**src/rtl/muldiv_seq.sv**
```systemverilog
// muldiv_seq: iterative MULT/MULTU/DIV/DIVU sequencer owning HI/LO, with MTHI/MTLO writes and decode stall
module muldiv_seq #(
    parameter int WIDTH = 32
) (
    input  logic             clk,
    input  logic             rst,
    input  logic             start,
    input  logic [1:0]       op,
    input  logic [WIDTH-1:0] opa,
    input  logic [WIDTH-1:0] opb,
    input  logic             hilo_rd,
    input  logic             mthi_we,
    input  logic             mtlo_we,
    input  logic [WIDTH-1:0] hilo_wd,
    input  logic             flush,
    output logic [WIDTH-1:0] hi,
    output logic [WIDTH-1:0] lo,
    output logic             busy,
    output logic             done,
    output logic             stall
);
    localparam int CW = $clog2(WIDTH);
    typedef enum logic [1:0] {IDLE, RUN, FIX} state_t;
    state_t r_state, w_next;
    logic [CW-1:0]      r_cnt;
    logic [2*WIDTH-1:0] r_p;
    logic [WIDTH-1:0]   r_a, r_opa;
    logic               r_div, r_neg_q, r_neg_r, r_dz;
    logic               w_sgn, w_dge;
    logic [WIDTH-1:0]   w_abs_a, w_abs_b, w_drem, w_quo, w_rem, w_hi, w_lo;
    logic [WIDTH:0]     w_msum, w_dsh;
    logic [2*WIDTH-1:0] w_step, w_prod;
    assign stall   = busy & (start | hilo_rd);
    assign w_sgn   = ~op[0];
    assign w_abs_a = (w_sgn & opa[WIDTH-1]) ? -opa : opa;
    assign w_abs_b = (w_sgn & opb[WIDTH-1]) ? -opb : opb;
    // r_p holds {partial product, multiplier} for MUL and {remainder, dividend/quotient} for DIV
    assign w_msum  = {1'b0, r_p[2*WIDTH-1:WIDTH]} + (r_p[0] ? {1'b0, r_a} : {(WIDTH+1){1'b0}});
    assign w_dsh   = {r_p[2*WIDTH-1:WIDTH], r_p[WIDTH-1]};
    assign w_dge   = w_dsh >= {1'b0, r_a};
    assign w_drem  = w_dge ? WIDTH'(w_dsh - {1'b0, r_a}) : w_dsh[WIDTH-1:0];
    assign w_step  = r_div ? {w_drem, r_p[WIDTH-2:0], w_dge} : {w_msum, r_p[WIDTH-1:1]};
    assign w_prod  = r_neg_q ? -r_p : r_p;
    assign w_quo   = r_neg_q ? -r_p[WIDTH-1:0] : r_p[WIDTH-1:0];
    assign w_rem   = r_neg_r ? -r_p[2*WIDTH-1:WIDTH] : r_p[2*WIDTH-1:WIDTH];
    assign w_hi    = r_div ? (r_dz ? r_opa : w_rem) : w_prod[2*WIDTH-1:WIDTH];
    assign w_lo    = r_div ? (r_dz ? {WIDTH{1'b1}} : w_quo) : w_prod[WIDTH-1:0];
    always_ff @(posedge clk or negedge rst) begin
        if (!rst) r_state <= IDLE;
        else      r_state <= w_next;
    end
    always_comb begin
        w_next = r_state;
        case (r_state)
            IDLE:    w_next = (start && !flush) ? RUN : IDLE;
            RUN:     w_next = flush ? IDLE : (r_cnt == CW'(WIDTH-1)) ? FIX : RUN;
            default: w_next = IDLE;
        endcase
    end
    always_ff @(posedge clk or negedge rst) begin
        if (!rst) begin
            hi      <= '0;
            lo      <= '0;
            busy    <= 1'b0;
            done    <= 1'b0;
            r_cnt   <= '0;
            r_p     <= '0;
            r_a     <= '0;
            r_opa   <= '0;
            r_div   <= 1'b0;
            r_neg_q <= 1'b0;
            r_neg_r <= 1'b0;
            r_dz    <= 1'b0;
        end else begin
            done <= 1'b0;
            busy <= (w_next != IDLE);
            if (r_state == IDLE) begin
                if (mthi_we) hi <= hilo_wd;
                if (mtlo_we) lo <= hilo_wd;
                if (start && !flush) begin
                    r_div   <= op[1];
                    r_cnt   <= '0;
                    r_a     <= op[1] ? w_abs_b : w_abs_a;
                    r_p     <= {{WIDTH{1'b0}}, op[1] ? w_abs_a : w_abs_b};
                    r_neg_q <= w_sgn & (opa[WIDTH-1] ^ opb[WIDTH-1]);
                    r_neg_r <= w_sgn & op[1] & opa[WIDTH-1];
                    r_dz    <= op[1] & (opb == '0);
                    r_opa   <= opa;
                end
            end else if (r_state == RUN) begin
                r_p   <= w_step;
                r_cnt <= r_cnt + 1'b1;
            end else if (!flush) begin
                hi   <= w_hi;
                lo   <= w_lo;
                done <= 1'b1;
            end
        end
    end
endmodule

```
**config.mk**
```make
export PLATFORM = ihp-sg13g2
export DESIGN_NAME = muldiv_seq
export DESIGN_NICKNAME = d
export VERILOG_FILES = /design/src/rtl/muldiv_seq.sv
export SDC_FILE = /design/constraint.sdc
export NUM_CORES = 1
export LEC_CHECK = 0
export BUFFER_PORTS_ARGS = -buffer_cell sg13g2_buf_2
export CAP_MARGIN = 30
export CORE_ASPECT_RATIO = 1.2
export CORE_UTILIZATION = 33
export CTS_CLUSTER_DIAMETER = 60
export DETAILED_ROUTE_END_ITERATION = 8
export GPL_TIMING_DRIVEN = 0
export HOLD_SLACK_MARGIN = 0.15
export PLACE_DENSITY = 0.5
export SLEW_MARGIN = 10
export SYNTH_ARGS = -nofsm -noshare
export SYNTH_HDL_FRONTEND = slang
export SYNTH_SLANG_ARGS = --single-unit
```
**constraint.sdc**
```tcl
create_clock -name clk -period 3.8 [get_ports clk]
set_input_delay 1.14 -clock clk [delete_from_list [all_inputs] [get_ports clk]]
set_output_delay 1.14 -clock clk [all_outputs]
set_load 0.01 [all_outputs]
```
**ihp-sg13g2_excerpts/config.mk**
```make
# Some lines of ihp-sg13g2/config.mk
# A value set with ?= is a default, which the design's own settings replace.
export DONT_USE_CELLS += \
sg13g2_lgcp_1 \
sg13g2_sighold \
sg13g2_slgcp_1 \
sg13g2_dfrbp_2
export CORE_MARGIN ?= 17.5
export PLACE_DENSITY ?= 0.65
export MIN_ROUTING_LAYER    ?= Metal2
export MAX_ROUTING_LAYER    ?= Metal5
```
**ihp-sg13g2_excerpts/tech.lef**
```lef
# Some lines of ihp-sg13g2/lef/sg13g2_tech.lef
LAYER Metal1
  TYPE ROUTING ;
  DIRECTION HORIZONTAL ;
  PITCH 0.42 ;
  WIDTH 0.16 ;
END Metal1
LAYER Metal2
  TYPE ROUTING ;
  DIRECTION VERTICAL ;
  PITCH 0.48 ;
  WIDTH 0.20 ;
END Metal2
LAYER Metal3
  TYPE ROUTING ;
  DIRECTION HORIZONTAL ;
  PITCH 0.42 ;
  WIDTH 0.20 ;
END Metal3
LAYER Metal4
  TYPE ROUTING ;
  DIRECTION VERTICAL ;
  PITCH 0.48 ;
  WIDTH 0.20 ;
END Metal4
LAYER Metal5
  TYPE ROUTING ;
  DIRECTION HORIZONTAL ;
  PITCH 0.42 ;
  WIDTH 0.20 ;
END Metal5
# Some lines of ihp-sg13g2/lef/sg13g2_stdcell.lef
SITE CoreSite
  CLASS CORE ;
  SIZE 0.48 BY 3.78 ;
END CoreSite
```
**ihp-sg13g2_excerpts/setRC.tcl**
```tcl
# Some lines of ihp-sg13g2/setRC.tcl
# kohm/um and pF/um, for estimates until the routed wires are extracted.
set_layer_rc -layer Metal2 -resistance 2.53519E-03 -capacitance 1.69121E-04
set_layer_rc -layer Metal3 -resistance 1.54329E-03 -capacitance 1.82832E-04
set_layer_rc -layer Metal4 -resistance 6.31424E-04 -capacitance 1.66454E-04
set_layer_rc -layer Metal5 -resistance 6.84051E-04 -capacitance 8.57431E-05
set_wire_rc -signal -resistance 2.07259E-03 -capacitance 1.73072E-04
set_wire_rc -clock -resistance 2.48603E-03 -capacitance 1.44812E-04
```
**ihp-sg13g2_excerpts/cells.lib**
```liberty
/* Parts of the Liberty data used for synthesis and timing (excerpt, values as in the source).
   Cells: for some kinds of gate, the type with the most total area after synthesis (run 1). Some
   cells of the worst setup path after layout (run 1) are included. Some of that path's arcs have
   their delay table, in full. Everything else is left out. */
/* ihp-sg13g2/lib/sg13g2_stdcell_typ_1p20V_25C.lib */
library (sg13g2_stdcell_typ_1p20V_25C) {
  delay_model : table_lookup;
  capacitive_load_unit (1,pf);
  leakage_power_unit : "1pW";
  time_unit : "1ns";
  voltage_unit : "1V";
  input_threshold_pct_fall : 50;
  input_threshold_pct_rise : 50;
  nom_temperature : 25;
  nom_voltage : 1.2;
  output_threshold_pct_fall : 50;
  output_threshold_pct_rise : 50;
  slew_lower_threshold_pct_fall : 20;
  slew_lower_threshold_pct_rise : 20;
  slew_upper_threshold_pct_fall : 80;
  slew_upper_threshold_pct_rise : 80;
  operating_conditions (sg13g2_stdcell_typ_1p20V_25C) {
    process : 1;
    temperature : 25;
    voltage : 1.2;
  }
  lu_table_template (TIMING_DELAY_7x7ds1) {
    variable_1 : input_net_transition;
    variable_2 : total_output_net_capacitance;
  }
  cell (sg13g2_buf_1) {
    area : 7.2576;
    cell_leakage_power : 110.317;
    pin (X) {
      direction : "output";
      function : "A";
      max_capacitance : 0.3;
    }
    pin (A) {
      direction : "input";
      capacitance : 0.00226339;
    }
  }
  cell (sg13g2_dfrbpq_1) {
    area : 48.9888;
    cell_leakage_power : 510.516;
    pin (Q) {
      direction : "output";
      function : "IQ";
      max_capacitance : 0.3;
    }
    pin (CLK) {
      direction : "input";
      capacitance : 0.00276968;
    }
    pin (D) {
      direction : "input";
      capacitance : 0.00141962;
    }
    pin (RESET_B) {
      direction : "input";
      capacitance : 0.00508666;
    }
    ff (IQ,IQN) {
      clear : "RESET_B'";
      clocked_on : "CLK";
      next_state : "D";
    }
  }
  cell (sg13g2_nor4_2) {
    area : 21.7728;
    pin (Y) {
      direction : "output";
      function : "!(A+B+C+D)";
      max_capacitance : 0.6;
      timing () {
        related_pin : "A";
        timing_sense : negative_unate;
        timing_type : combinational;
        cell_rise (TIMING_DELAY_7x7ds1) {
          index_1 ("0.0186, 0.0966, 0.174, 0.3294, 0.6408, 1.263, 2.5074");
          index_2 ("0.001, 0.0468, 0.078, 0.1296, 0.216, 0.36, 0.6");
          values ( \
            "0.111204, 0.386114, 0.570494, 0.875226, 1.38517, 2.23498, 3.65122", \
            "0.13666, 0.41212, 0.597162, 0.9026, 1.41326, 2.26325, 3.67965", \
            "0.153314, 0.431654, 0.616906, 0.92241, 1.43355, 2.28362, 3.69974", \
            "0.175937, 0.465974, 0.651832, 0.95763, 1.47227, 2.31937, 3.73643", \
            "0.202236, 0.523651, 0.715443, 1.02435, 1.53574, 2.3867, 3.80406", \
            "0.226634, 0.61119, 0.819002, 1.14323, 1.66535, 2.51877, 3.93516", \
            "0.251214, 0.738489, 0.981652, 1.3404, 1.89618, 2.77534, 4.20275" \
          );
        }
      }
    }
    pin (A) {
      direction : "input";
      capacitance : 0.00575888;
    }
    pin (B) {
      direction : "input";
      capacitance : 0.00571716;
    }
    pin (C) {
      direction : "input";
      capacitance : 0.00567206;
    }
    pin (D) {
      direction : "input";
      capacitance : 0.00553397;
    }
  }
  cell (sg13g2_o21ai_1) {
    area : 9.072;
    cell_leakage_power : 126.64;
    pin (Y) {
      direction : "output";
      function : "!((A1+A2)*B1)";
      max_capacitance : 0.3;
    }
    pin (A1) {
      direction : "input";
      capacitance : 0.00337155;
    }
    pin (A2) {
      direction : "input";
      capacitance : 0.0033406;
    }
    pin (B1) {
      direction : "input";
      capacitance : 0.00320963;
    }
  }
  cell (sg13g2_or4_1) {
    area : 14.5152;
    pin (X) {
      direction : "output";
      function : "(A+B+C+D)";
      max_capacitance : 0.3;
      timing () {
        related_pin : "C";
        timing_sense : positive_unate;
        timing_type : combinational;
        cell_fall (TIMING_DELAY_7x7ds1) {
          index_1 ("0.0186, 0.0966, 0.174, 0.3294, 0.6408, 1.263, 2.5074");
          index_2 ("0.001, 0.0234, 0.039, 0.0648, 0.108, 0.18, 0.3");
          values ( \
            "0.166238, 0.252877, 0.294672, 0.356589, 0.454799, 0.615515, 0.882243", \
            "0.191865, 0.279143, 0.320768, 0.382448, 0.481033, 0.642073, 0.908289", \
            "0.213231, 0.301363, 0.343039, 0.405562, 0.50387, 0.664672, 0.931329", \
            "0.247228, 0.338341, 0.380683, 0.443769, 0.542969, 0.704174, 0.971078", \
            "0.297217, 0.393971, 0.437515, 0.501449, 0.600507, 0.762731, 1.03029", \
            "0.365647, 0.474943, 0.520786, 0.586176, 0.686071, 0.84759, 1.11574", \
            "0.463388, 0.592386, 0.643482, 0.712625, 0.816076, 0.978397, 1.24595" \
          );
        }
      }
    }
    pin (A) {
      direction : "input";
      capacitance : 0.00258785;
    }
    pin (B) {
      direction : "input";
      capacitance : 0.00249715;
    }
    pin (C) {
      direction : "input";
      capacitance : 0.00246439;
    }
    pin (D) {
      direction : "input";
      capacitance : 0.00238229;
    }
  }
  cell (sg13g2_xnor2_1) {
    area : 14.5152;
    cell_leakage_power : 194.767;
    pin (Y) {
      direction : "output";
      function : "!(A^B)";
      max_capacitance : 0.3;
    }
    pin (A) {
      direction : "input";
      capacitance : 0.00562179;
    }
    pin (B) {
      direction : "input";
      capacitance : 0.00508831;
    }
  }
}
```
Cells and area after synthesis (run 1), for the excerpt's cell types
{ "synth_cell_usage": {"columns": ["cell", "count", "total_area_um2"], "rows": [
  ["dfrbpq_1", 205, 10042.7],
  ["o21ai_1", 341, 3093.6],
  ["buf_1", 307, 2228.1],
  ["xnor2_1", 150, 2177.3],
  ["or4_1", 17, 246.8],
  ["nor4_2", 7, 152.4],
  ["types not in the excerpt (26)", 1631, 15453.7],
  ["all cells", 2658, 33394.5]
]} }

Worst setup path after layout (run 1), arc by arc
With extracted wires. A load is pins plus wire; the timer also models wire resistance, so a delay can differ from the table's value at that load.
{ "layout_path_start": {"path_type": "reg-to-reg", "launch_clock_arrival_ns": 0.2724} }
{ "layout_arcs": {"columns": ["cell", "pins", "edges", "wire_delay_in_ns", "input_transition_ns", "fanout", "load_pF", "arc_delay_ns", "t_out_ns"], "rows": [
  ["dfrbpq_1", "CLK to Q", "rise to fall", 0.0000, 0.0252, 1, 0.0093, 0.1778, 0.4501],
  ["buf_8", "A to X", "fall to fall", 0.0001, 0.0373, 3, 0.0659, 0.0940, 0.5442],
  ["nor4_2", "A to Y", "fall to rise", 0.0006, 0.0395, 3, 0.0152, 0.2033, 0.7480],
  ["nand3b_1", "C to Y", "rise to fall", 0.0002, 0.1820, 1, 0.0076, 0.1478, 0.8960],
  ["buf_2", "A to X", "fall to fall", 0.0001, 0.0965, 5, 0.0273, 0.1331, 1.0292],
  ["or4_1", "B to X", "fall to fall", 0.0005, 0.0550, 1, 0.0050, 0.2094, 1.2390],
  ["buf_4", "A to X", "fall to fall", 0.0000, 0.0473, 5, 0.0202, 0.0895, 1.3286],
  ["or4_1", "C to X", "fall to fall", 0.0003, 0.0302, 1, 0.0055, 0.1875, 1.5164],
  ["buf_4", "A to X", "fall to fall", 0.0001, 0.0487, 4, 0.0148, 0.0865, 1.6030],
  ["or4_1", "D to X", "fall to fall", 0.0002, 0.0268, 1, 0.0057, 0.1616, 1.7648],
  ["buf_4", "A to X", "fall to fall", 0.0000, 0.0497, 5, 0.0214, 0.0915, 1.8563],
  ["or3_1", "B to X", "fall to fall", 0.0002, 0.0311, 1, 0.0049, 0.1458, 2.0023],
  ["[2 not listed]", null, null, null, null, null, null, null, null],
  ["buf_4", "A to X", "fall to fall", 0.0001, 0.0580, 4, 0.0172, 0.0926, 2.3793],
  ["or3_1", "B to X", "fall to fall", 0.0002, 0.0286, 1, 0.0040, 0.1417, 2.5212],
  ["buf_2", "A to X", "fall to fall", 0.0000, 0.0366, 3, 0.0144, 0.0874, 2.6086],
  ["or2_1", "B to X", "fall to fall", 0.0002, 0.0345, 1, 0.0090, 0.1158, 2.7246],
  ["buf_8", "A to X", "fall to fall", 0.0001, 0.0472, 3, 0.0298, 0.0867, 2.8114],
  ["buf_2", "A to X", "fall to fall", 0.0005, 0.0269, 8, 0.0609, 0.1413, 2.9532],
  ["buf_4", "A to X", "fall to fall", 0.0028, 0.1017, 3, 0.0264, 0.1192, 3.0751],
  ["buf_2", "A to X", "fall to fall", 0.0001, 0.0361, 8, 0.0475, 0.1311, 3.2063],
  ["o21ai_1", "A2 to Y", "fall to rise", 0.0003, 0.0818, 1, 0.0068, 0.1244, 3.3310],
  ["xnor2_1", "B to Y", "rise to fall", 0.0000, 0.1066, 1, 0.0048, 0.0881, 3.4191],
  ["o21ai_1", "A1 to Y", "fall to rise", 0.0000, 0.0659, 1, 0.0348, 0.3208, 3.7400],
  ["nand3_1", "A to Y", "rise to fall", 0.0018, 0.3728, 1, 0.0017, 0.1189, 3.8606]
]} }
{ "layout_capture": {"arrival_ns": 3.8606, "t_required_ns": 3.9358, "path_slack_ns": 0.0752} }

==> results of run 1 <==
-- cell type report --
| class | instances | area, um^2 | area share, % |
|---|---|---|---|
| Sequential cell | 205 | 10000 | 25.8 |
| Inverter | 112 | 610 | 1.57 |
| Multi-Input combinational cell | 1987 | 20000 | 51.4 |
| Clock buffer | 53 | 2360 | 6.07 |
| Clock inverter | 14 | 103 | 0.266 |
| Timing Repair Buffer | 376 | 3040 | 7.81 |
| Buffer | 354 | 2750 | 7.08 |
-- worst max-delay path: stages, from the launching register on --
cell and delay, ps:
dfrbpq_1 180, buf_8 90, nor4_2 200, nand3b_1 150
buf_2 130, or4_1 210, buf_4 90, or4_1 190
buf_4 90, or4_1 160, buf_4 90, or3_1 150
buf_4 90, or4_1 200, buf_4 90, or3_1 140
buf_2 90, or2_1 120, buf_8 90, buf_2 140
buf_4 120, buf_2 130, o21ai_1 120, xnor2_1 90
o21ai_1 320, nand3_1 120
-- logic make-up (layout without fill, tap and decap cells) --
family                    count (synthesis)  count (layout)  share of synthesized area, %
xor gates and xnor gates                217             217                          9.43
muxes                                    60              60                          3.26
buffers and inverters                   466             909                          10.1
DFF                                     205             205                          30.1
and+or+nand+nor                         956             956                          24.7
AOI/OAI and AO/OA                       754             754                          22.5
-- flip-flops by register name, summed over array words and instances, names as in the netlist, 2 cells and up --
signal / cells
r_p: 64
hi: 32
lo: 32
r_a: 32
r_opa: 32
r_cnt: 5
r_state: 2
-- how the worst max path moves through the flow --
stage,cells after the start,endpoint,start,slack [ps]
final,25,hi[17],r_p[0],80
after floorplan,20,r_p[30],opb[0],390
after global routing,25,hi[17],r_p[0],-50
after CTS,25,hi[17],r_p[0],20
after global placement,1,r_p[58],rst,-490
after detailed placement,20,lo[1],r_p[0],-1060
-- cell usage in the layout, fill, tap and decap left out, types with 3 or more instances in the layout --
master / n
buf_1: 522
o21ai_1: 341
nand2_1: 277
a21oi_1: 212
nor2_1: 208
dfrbpq_1: 205
buf_2: 190
xnor2_1: 150
inv_1: 117
nand3_1: 93
a22oi_1: 84
nor3_1: 67
xor2_1: 67
nand2b_1: 65
a21o_1: 61
mux2_1: 60
a221oi_1: 56
buf_16: 51
nor2b_1: 50
or2_1: 39
and2_1: 35
nand4_1: 32
nor4_1: 20
or3_1: 19
or4_1: 17
buf_4: 16
nand3b_1: 13
and3_1: 9
nor4_2: 7
inv_2: 6
buf_8: 4
inv_4: 3
-- what timing repair did --
item                       4_1_cts  5_1_grt
setup endpoints to repair       23       23
setup buffers                    0        3
resized for setup               13        6
pin swaps                        0        5
-- cells in the mapped netlist (39+ instances only) --
library cell / n / area [um^2]
nor3_1: 67 / 608
xnor2_1: 150 / 2180
a21o_1: 61 / 775
xor2_1: 67 / 973
inv_1: 112 / 610
a22oi_1: 84 / 911
nor2_1: 208 / 1510
nor2b_1: 50 / 454
nand3_1: 93 / 844
or2_1: 39 / 354
a21oi_1: 212 / 1920
o21ai_1: 341 / 3090
buf_1: 307 / 2230
nand2b_1: 65 / 590
nand2_1: 277 / 2010
a221oi_1: 56 / 813
dfrbpq_1: 205 / 10000
mux2_1: 60 / 1090
-- where the power goes --
group          switching (mW)  internal [mW]  total (mW)
registers               0.334           4.31        4.65
clock network           0.891           2.01        2.90
logic                    5.39           3.01        8.40
total                    6.61           9.33        15.9
-- per-layer routing --
metal	vias up	global-route usage, %	part of all wire [%]
Metal1	10100	-	-
Metal3	1157	19.5	42
Metal4	40	3.06	11
Metal5	-	0.0109	0.16
Metal2	10300	30.8	47
-- metrics by stage --
stage	area [um^2]	TNS [ps]	hold WS, ps
after floorplan	33400	0	263
after global placement	34700	-56500	278
after detailed placement	36400	-16960	281
after CTS	38900	0	288
after global routing	38900	-45.2	290
final	38900	0	297
==> impl_results.md, run 1 <==
* Status: finished, final reports clean
* Die Wd at 325 um
* First DRT Iteration DRCs at 1888
* DR vias at 21600
* Max Slew Vio Count at 0
* Setup WS post-layout at 75.2 ps
* Worst min path class: flop to flop
* # clock sinks at 205
* Final design utilization at 39.0%
* Worst skew pair latency at 280 ps
* Port bufs at 146
* Area growth syn-to-layout at 16.5%
* Power density of the placed cells at 410 mW/mm^2
* Fill count at 6570
* Post-synthesis instance area at 0.0334 mm^2
* Worst hold stages at 2
* CTS Root Buffer Type: buf_16
* Final Hold Violating Endpoints at 0
* CP max FO at 8
* Primary FF master, synth: dfrbpq_1
* Required @ worst endpoint at 3940 ps
* #FFs+latches synth at 205
* Reg2reg end: hi[17]
* TritonCTS clock tree: built
* Clk buf depth at 3
* Routed WL at 127 mm
* Num rows at 91
* Tap Count at 0
* VDD IR max at 0.0117 V
* WP data arrival at 3860 ps
* # IOs at 172
* Mapped Nets at 2763
* Power, Total at 15.9 mW
* # H-tree levels at 3
* Register area share after synthesis at 30.1%
* First-pass GRT wire length at 178 mm
* CTS Buf Count at 42
* Worst Tran Pin Value at 569 ps
* Routed len/inst at 40.9 um
* Fin crit share at 98.0%
* Pins over their fanout limit at 0
* Antenna Nets Post-Route at 0
* Pleak at 3970 nW
* Crit path launch type: flop
* Gpl congestion at 0.552
* Core Footprint at 0.0997 mm^2
* Final net count at 3183
* Reg2Reg Setup Slack at 80 ps
* Worst reg2reg path startpoint: r_p[0]
* Post-layout minimum cycle time at 3720 ps
* DR vias/cell at 6.96
* Share of layout cells above drive strength 1 at 9.03%
* Clock Skew at 12.5 ps
* Final HPWL DP at 107 mm
* F_max at 268 MHz
* Metal3 WL at 53.7 mm
* Post-Layout Cell Count at 3101
* TritonRoute pass-1 iters at 5
* Setup repair after global routing missed its margin: yes
* Count of different cell masters after synthesis at 32
* Antenna violations before repair at 0
* Max transition margin at 77.3%
* DIE HEIGHT at 383 um
* Setup Viol. Count Final at 0
* GRT overflow at 0
* Hold EP: r_opa[19]
* GRT Util Overall at 13.0%
* DR WL Metal4 at 13.9 mm
* Worst Reg-to-Reg Cells at 25
* Startpoint of the worst hold path: r_opa[19]
* Worst setup EP type: flop
* CTS clk-pin slew, worst paths at 30 ps
* Hold buffers post-CTS at 0
* Number of diodes at 0
* Crit path kind: flop to flop
* Syn Area/Cell at 12.6 um^2
* Syn Inst Count at 2658
* Residual DRC at 0
* Metal2 Routed Length at 59.0 mm
* Max Cap Viol at 0
* Pre-CTS WS at -1060 ps
* Largest net degree at the start of global routing at 9
* Ys Warns at 1
* Die area at 0.125 mm^2
* Vias in the first global route at 20800
* Post-Place Cells at 3031
* Initial cell density of the core at 33.5%
(Power assumes the default switching activity.)
==> inputs of run 2 (changes only) <==
Clock period 3.8 ns to 3.87 ns, I/O delays scaled along.
==> run 2 against run 1 <==
Effect of this change: critical path depth is the same; fmax is essentially flat; clock skew grew 1.1 ps; critical endpoint is now hi[21].
==> impl_results.md, run 2 (same netlist as run 1, synthesis figures left out) <==
* Power density of the placed cells at 403 mW/mm^2 (-1.8%)
* # clock sinks at 205 (unchanged)
* Slowest cell on crit path: a221oi_1
* Most common cell after layout, fill and taps aside: buf_1
* WP data arrival at 3880 ps (+20 ps)
* Pins over their fanout limit at 0 (unchanged)
* Num rows at 91 (unchanged)
* GRT Util Overall at 13.0% (unchanged)
* Max Cap Viol at 0 (unchanged)
* DR vias at 21600 (+0.27%)
* F_max at 269 MHz (about the same)
* Largest net degree at the start of global routing at 9 (unchanged)
* Final design utilization at 39.0% (about the same)
* Clk buf depth at 3 (unchanged)
* TritonCTS clock tree: built
* # IOs at 172 (unchanged)
* Family with the most delay on the worst path: simple AND/OR/NAND/NOR gates
* Reg2reg end: hi[21]
* Final Hold Violating Endpoints at 0 (unchanged)
* Status: finished, final reports clean
* Number of diodes at 0 (unchanged)
* # H-tree levels at 3 (unchanged)
* Post-Place Cells at 3031 (unchanged)
* Antenna Nets Post-Route at 0 (unchanged)
* Worst Reg-to-Reg Cells at 25 (unchanged)
* Register area at 0.0100 mm^2 (unchanged)
* Crit path launch type: flop
* Final HPWL DP at 107 mm (unchanged)
* CTS Buf Count at 42 (unchanged)
* CP max FO at 8 (unchanged)
* Post-route setup TNS at 0 ps (unchanged)
* VDD IR max at 0.0115 V (-1.8%)
* Port bufs at 146 (unchanged)
* Hold EP: r_opa[11]
* GRT overflow at 0 (unchanged)
* Post-Layout Cell Count at 3098 (-0.097%)
* Worst hold stages at 2 (unchanged)
* Routed len/inst at 41.0 um (+0.22%)
* Largest register FFs at 64 (unchanged)
* Required @ worst endpoint at 4020 ps (+80 ps)
* Hold buffers post-CTS at 0 (unchanged)
* Setup WS post-layout at 147 ps (+71.3 ps)
* Fill count at 6571 (+0.015%)
* Final net count at 3180 (-0.094%)
* Reg2Reg Setup Slack at 150 ps (+70 ps)
* TritonRoute pass-1 iters at 5 (unchanged)
* Die area at 0.125 mm^2 (unchanged)
* Core Footprint at 0.0997 mm^2 (unchanged)
* Setup repair after global routing missed its margin: no
* Cell mode on critical path: buf_4
* First DRT Iteration DRCs at 1976 (+4.7%)
* First-pass GRT wire length at 178 mm (unchanged)
* Gpl congestion at 0.552 (unchanged)
* Die Wd at 325 um (unchanged)
* Routed WL at 127 mm (+0.12%)
* Pleak at 3970 nW (about the same)
* WP buf/inv at 12 (unchanged)
* Max Slew Vio Count at 0 (unchanged)
* Worst skew pair latency at 280 ps (about the same)
* Share of layout cells above drive strength 1 at 9.01% (-0.024 points)
* Worst Tran Pin Value at 550 ps (-19.3 ps)
* Postcts setup bufs at 0 (unchanged)
* Antenna violations before repair at 0 (unchanged)
* Max transition margin at 78.1% (+0.77 points)
* Startpoint of the worst hold path: r_opa[11]
* Fin crit share at 96.2% (-1.8 points)
* Tap Count at 0 (unchanged)
* Clock Skew at 13.7 ps (+1.13 ps)
* Setup Viol. Count Final at 0 (unchanged)
* DIE HEIGHT at 383 um (unchanged)
* Post-layout minimum cycle time at 3720 ps (-1.34 ps)
* Residual DRC at 0 (unchanged)
* Initial cell density of the core at 33.5% (unchanged)
* CTS clk-pin slew, worst paths at 30 ps (about the same)
* Worst min path class: flop to flop
* Crit path kind: flop to flop
* DR vias/cell at 6.99 (+0.37%)
* Commonest non-fill, non-tap cells in the layout: 520 x buf_1, 341 x o21ai_1, 277 x nand2_1, 212 x a21oi_1, 208 x nor2_1
* Vias in the first global route at 20800 (unchanged)
* Multi-input gate area at 0.0200 mm^2 (unchanged)
* Worst reg2reg path startpoint: r_p[0]
* Largest register by flop count: r_p
* Pre-CTS WS at -992 ps (+70.0 ps)
* CTS Root Buffer Type: buf_16
* Area growth syn-to-layout at 16.4% (about the same)
* CP max stage delay at 310 ps (about the same)
* Worst setup EP type: flop
-- run 2: how the worst max path moves through the flow --
| stage | slack, ps | startpoint | cells after the start | endpoint |
|---|---|---|---|---|
| global route | 10 | opb[0] | 20 | r_a[30] |
| CTS | 40 | r_p[0] | 20 | lo[1] |
| global placement | -440 | rst | 1 | r_p[58] |
| floorplan | 440 | opb[0] | 20 | r_p[30] |
| detailed placement | -990 | r_p[0] | 20 | lo[1] |
| finish | 150 | r_p[0] | 25 | hi[21] |
-- run 2: final cells by class --
class	instances	share of cell area (%)
plain buffers	354	7.08
clock buffers	53	6.07
clock inverters	14	0.266
inverters	112	1.57
multi-input cells	1987	51.4
flip-flops and latches	205	25.8
repair buffers	373	7.75
-- run 2: worst min-delay path, stage by stage, from the launching register on --
cell	delay, ps
dfrbpq_1	170
nand2_1	40
o21ai_1	40
-- run 2: power breakdown --
| part | internal (mW) | switching (mW) | total [mW] |
|---|---|---|---|
| registers | 4.23 | 0.329 | 4.56 |
| logic | 2.96 | 5.28 | 8.24 |
| clock network | 1.97 | 0.876 | 2.85 |
-- run 2: stage by stage --
stage / cell area (um^2) / hold slack (ps) / power, mW
after floorplan: 33400 / 263 / 9.58
after global placement: 34700 / 278 / 12.1
after detailed placement: 36400 / 281 / 12.6
after CTS: 38900 / 288 / 15.5
after global routing: 38900 / 290 / 16.5
final: 38900 / 296 / 15.7
-- run 2: repair_timing --
action | in CTS | in global routing
setup endpoints to repair | 23 | 17
resized for setup | 12 | 6
pin swaps | 0 | 2
hold endpoints to repair | 0 | 0
-- run 2: layer usage --
metal   vias up  wire length (um)  GRT usage, %
Metal1    10100                 -             -
Metal2    10300             58800          30.8
Metal3     1213             53800          19.5
Metal4       42             14000          3.06
Metal5        -               328        0.0109
==> inputs of run 3 (changes only) <==
Settings changed: CORE_ASPECT_RATIO 1.2 to 1.25, GPL_TIMING_DRIVEN 0 to unset.
==> run 3 against run 2 <==
Effect of this change: sequential power rose by 9.2%; fmax rose by 6.8%; combinational power fell by 16%; largest power group unchanged; setup slack improved by 240 ps; register-to-register slack improved by 260 ps; die area barely moved; final cell count fell by 8.1%; global-route usage fell by 2.3 points; first-iteration DRC count fell by 22%; hold slack got worse by 9.5 ps; sequential share of layout area rose by 1.6 points; largest cell class unchanged.
==> impl_results.md, run 3 (same netlist as run 1, synthesis figures left out) <==
* Status: finished, final reports clean
* CTS Root Buffer Type: buf_16
* First DRT Iteration DRCs at 1540 (-22%)
* # H-tree levels at 3 (unchanged)
* Largest register by flop count: r_p
* VDD IR max at 0.00732 V (-36%)
* Crit path launch type: input pin
* Antenna violations before repair at 0 (unchanged)
* Residual DRC at 0 (unchanged)
* F_max at 287 MHz (+6.8%)
* Gpl congestion at 0.538 (-2.5%)
* Hold slack at 286 ps (-9.47 ps)
* Grt Metal4 use at 0.671% (-2.4 points)
* First-pass GRT wire length at 151 mm (-15%)
* Hold buffers post-CTS at 0 (unchanged)
* Postcts setup bufs at 0 (unchanged)
* Worst reg2reg path startpoint: r_p[1]
* Number of diodes at 0 (unchanged)
* # IOs at 172 (unchanged)
* Setup repair after global routing missed its margin: no
* DR vias/cell at 6.98 (about the same)
* Final Hold Violating Endpoints at 0 (unchanged)
* Die Wd at 320 um (-1.8%)
* WP data arrival at 3640 ps (-240 ps)
* CTS resizes at 0 (-12)
* Core Footprint at 0.0999 mm^2 (+0.17%)
* Max Cap Viol at 0 (unchanged)
* Power, Total at 14.3 mW (-8.4%)
* TritonRoute pass-1 iters at 5 (unchanged)
* Max Slew Vio Count at 0 (unchanged)
* Max transition margin at 78.8% (+0.77 points)
* Routed len/inst at 36.6 um (-11%)
* Final Instance Area at 0.0366 mm^2 (-5.9%)
* Final net count at 2939 (-7.6%)
* Area growth syn-to-layout at 9.54%
* Reg2reg end: hi[14]
* Port bufs at 171 (+17%)
* Final HPWL DP at 87.7 mm (-18%)
* Worst Tran Pin Value at 531 ps (-19.4 ps)
* Initial cell density of the core at 33.4% (-0.056 points)
* TritonCTS clock tree: built
* Power density of the placed cells at 392 mW/mm^2 (-2.7%)
* Pre-CTS WS at 164 ps (+1160 ps)
* Setup WS post-layout at 382 ps (+236 ps)
* Die area at 0.125 mm^2 (about the same)
* Pleak at 4100 nW (+3.2%)
* Required @ worst endpoint at 4020 ps (about the same)
* GRT overflow at 0 (unchanged)
* Post-Layout Cell Count at 2847 (-8.1%)
* Pins over their fanout limit at 0 (unchanged)
* Hold EP: r_opa[23]
* Post-route setup TNS at 0 ps (unchanged)
* Clock Skew at 7.78 ps (-5.89 ps)
* Area after DPL at 0.0345 mm^2 (-5.1%)
* Metal2 global-route usage at 27.4% (-3.5 points)
* # clock sinks at 205 (unchanged)
* GRT Util Overall at 10.7% (-2.3 points)
* Setup Viol. Count Final at 0 (unchanged)
* Largest register FFs at 64 (unchanged)
* Antenna Nets Post-Route at 0 (unchanged)
* Worst min path class: flop to flop
* Worst Reg-to-Reg Cells at 14 (-44%)
* GR peak layer: Metal2
* CTS Buf Count at 41 (-2.4%)
* Worst hold stages at 2 (unchanged)
* DIE HEIGHT at 391 um (+1.9%)
* Largest net degree at the start of global routing at 9 (unchanged)
* Num rows at 93 (+2.2%)
* DR vias at 19900 (-8.2%)
* Tap Count at 0 (unchanged)
* Routed WL at 104 mm (-18%)
* Crit path kind: input pin to flop
* GR Layer Usage Metal3 at 16.0% (-3.5 points)
* Reg2Reg Setup Slack at 410 ps (+260 ps)
* Share of layout cells above drive strength 1 at 8.47% (-0.54 points)
* Post-Place Cells at 2791 (-7.9%)
* Vias in the first global route at 19000 (-8.5%)
* CTS clk-pin slew, worst paths at 20 ps (about the same)
* Post-layout minimum cycle time at 3490 ps (-236 ps)
* Worst skew pair latency at 270 ps (about the same)
* Worst setup EP type: flop
* Commonest non-fill, non-tap cells in the layout: 341 x o21ai_1, 308 x buf_1, 277 x nand2_1, 212 x a21oi_1, 208 x nor2_1
* Most common cell after layout, fill and taps aside: o21ai_1
* Startpoint of the worst hold path: r_opa[23]
* CP max FO at 6 (-2)
* Fin crit share at 90.1% (-6.1 points)
* Final design utilization at 36.6% (-2.4 points)
* Clk buf depth at 3 (unchanged)
[run 3: per-layer routing]
metal   wire (um)  vias to the layer above
Metal1          -                     9545
Metal2      52700                     9506
Metal3      44200                      801
Metal4       7250                       15
Metal5         99                        -
[run 3: critical path: stages]
cell and delay [ps]:
buf_2 80, nor4_2 260, nand4_1 270, nor4_2 270, nand3_1 180, or3_1 210
nor4_2 140, nand2_1 90, nor2_2 130, nand3b_1 200, nor4_1 210, o21ai_1 120
mux2_1 130, a21oi_1 80, a21o_1 80
[run 3: power breakdown]
| group | internal, mW | switching (mW) | total (mW) |
|---|---|---|---|
| Sequential | 4.24 | 0.743 | 4.98 |
| Combinational | 2.62 | 4.27 | 6.89 |
| Clock | 1.67 | 0.788 | 2.46 |
[run 3: how the worst max path moves through the flow]
stage	from	endpoint	depth (start not counted)	slack, ps
2_1_floorplan	opb[0]	r_p[30]	20	440
3_3_place_gp	opb[0]	r_p[30]	15	210
3_5_place_dp	opb[0]	r_p[31]	15	160
4_1_cts	r_p[1]	hi[14]	14	460
5_1_grt	r_p[0]	r_p[62]	20	170
6_report	opa[1]	r_p[31]	15	380
[run 3: final cells by class]
class / count / area (um^2)
Clock inverter: 10 / 76.2
Multi-Input combinational cell: 1987 / 20000
Sequential cell: 205 / 10000
Fill cell: 6657 / 63300
Timing Repair Buffer: 487 / 3860
Inverter: 112 / 610
Clock buffer: 46 / 2000
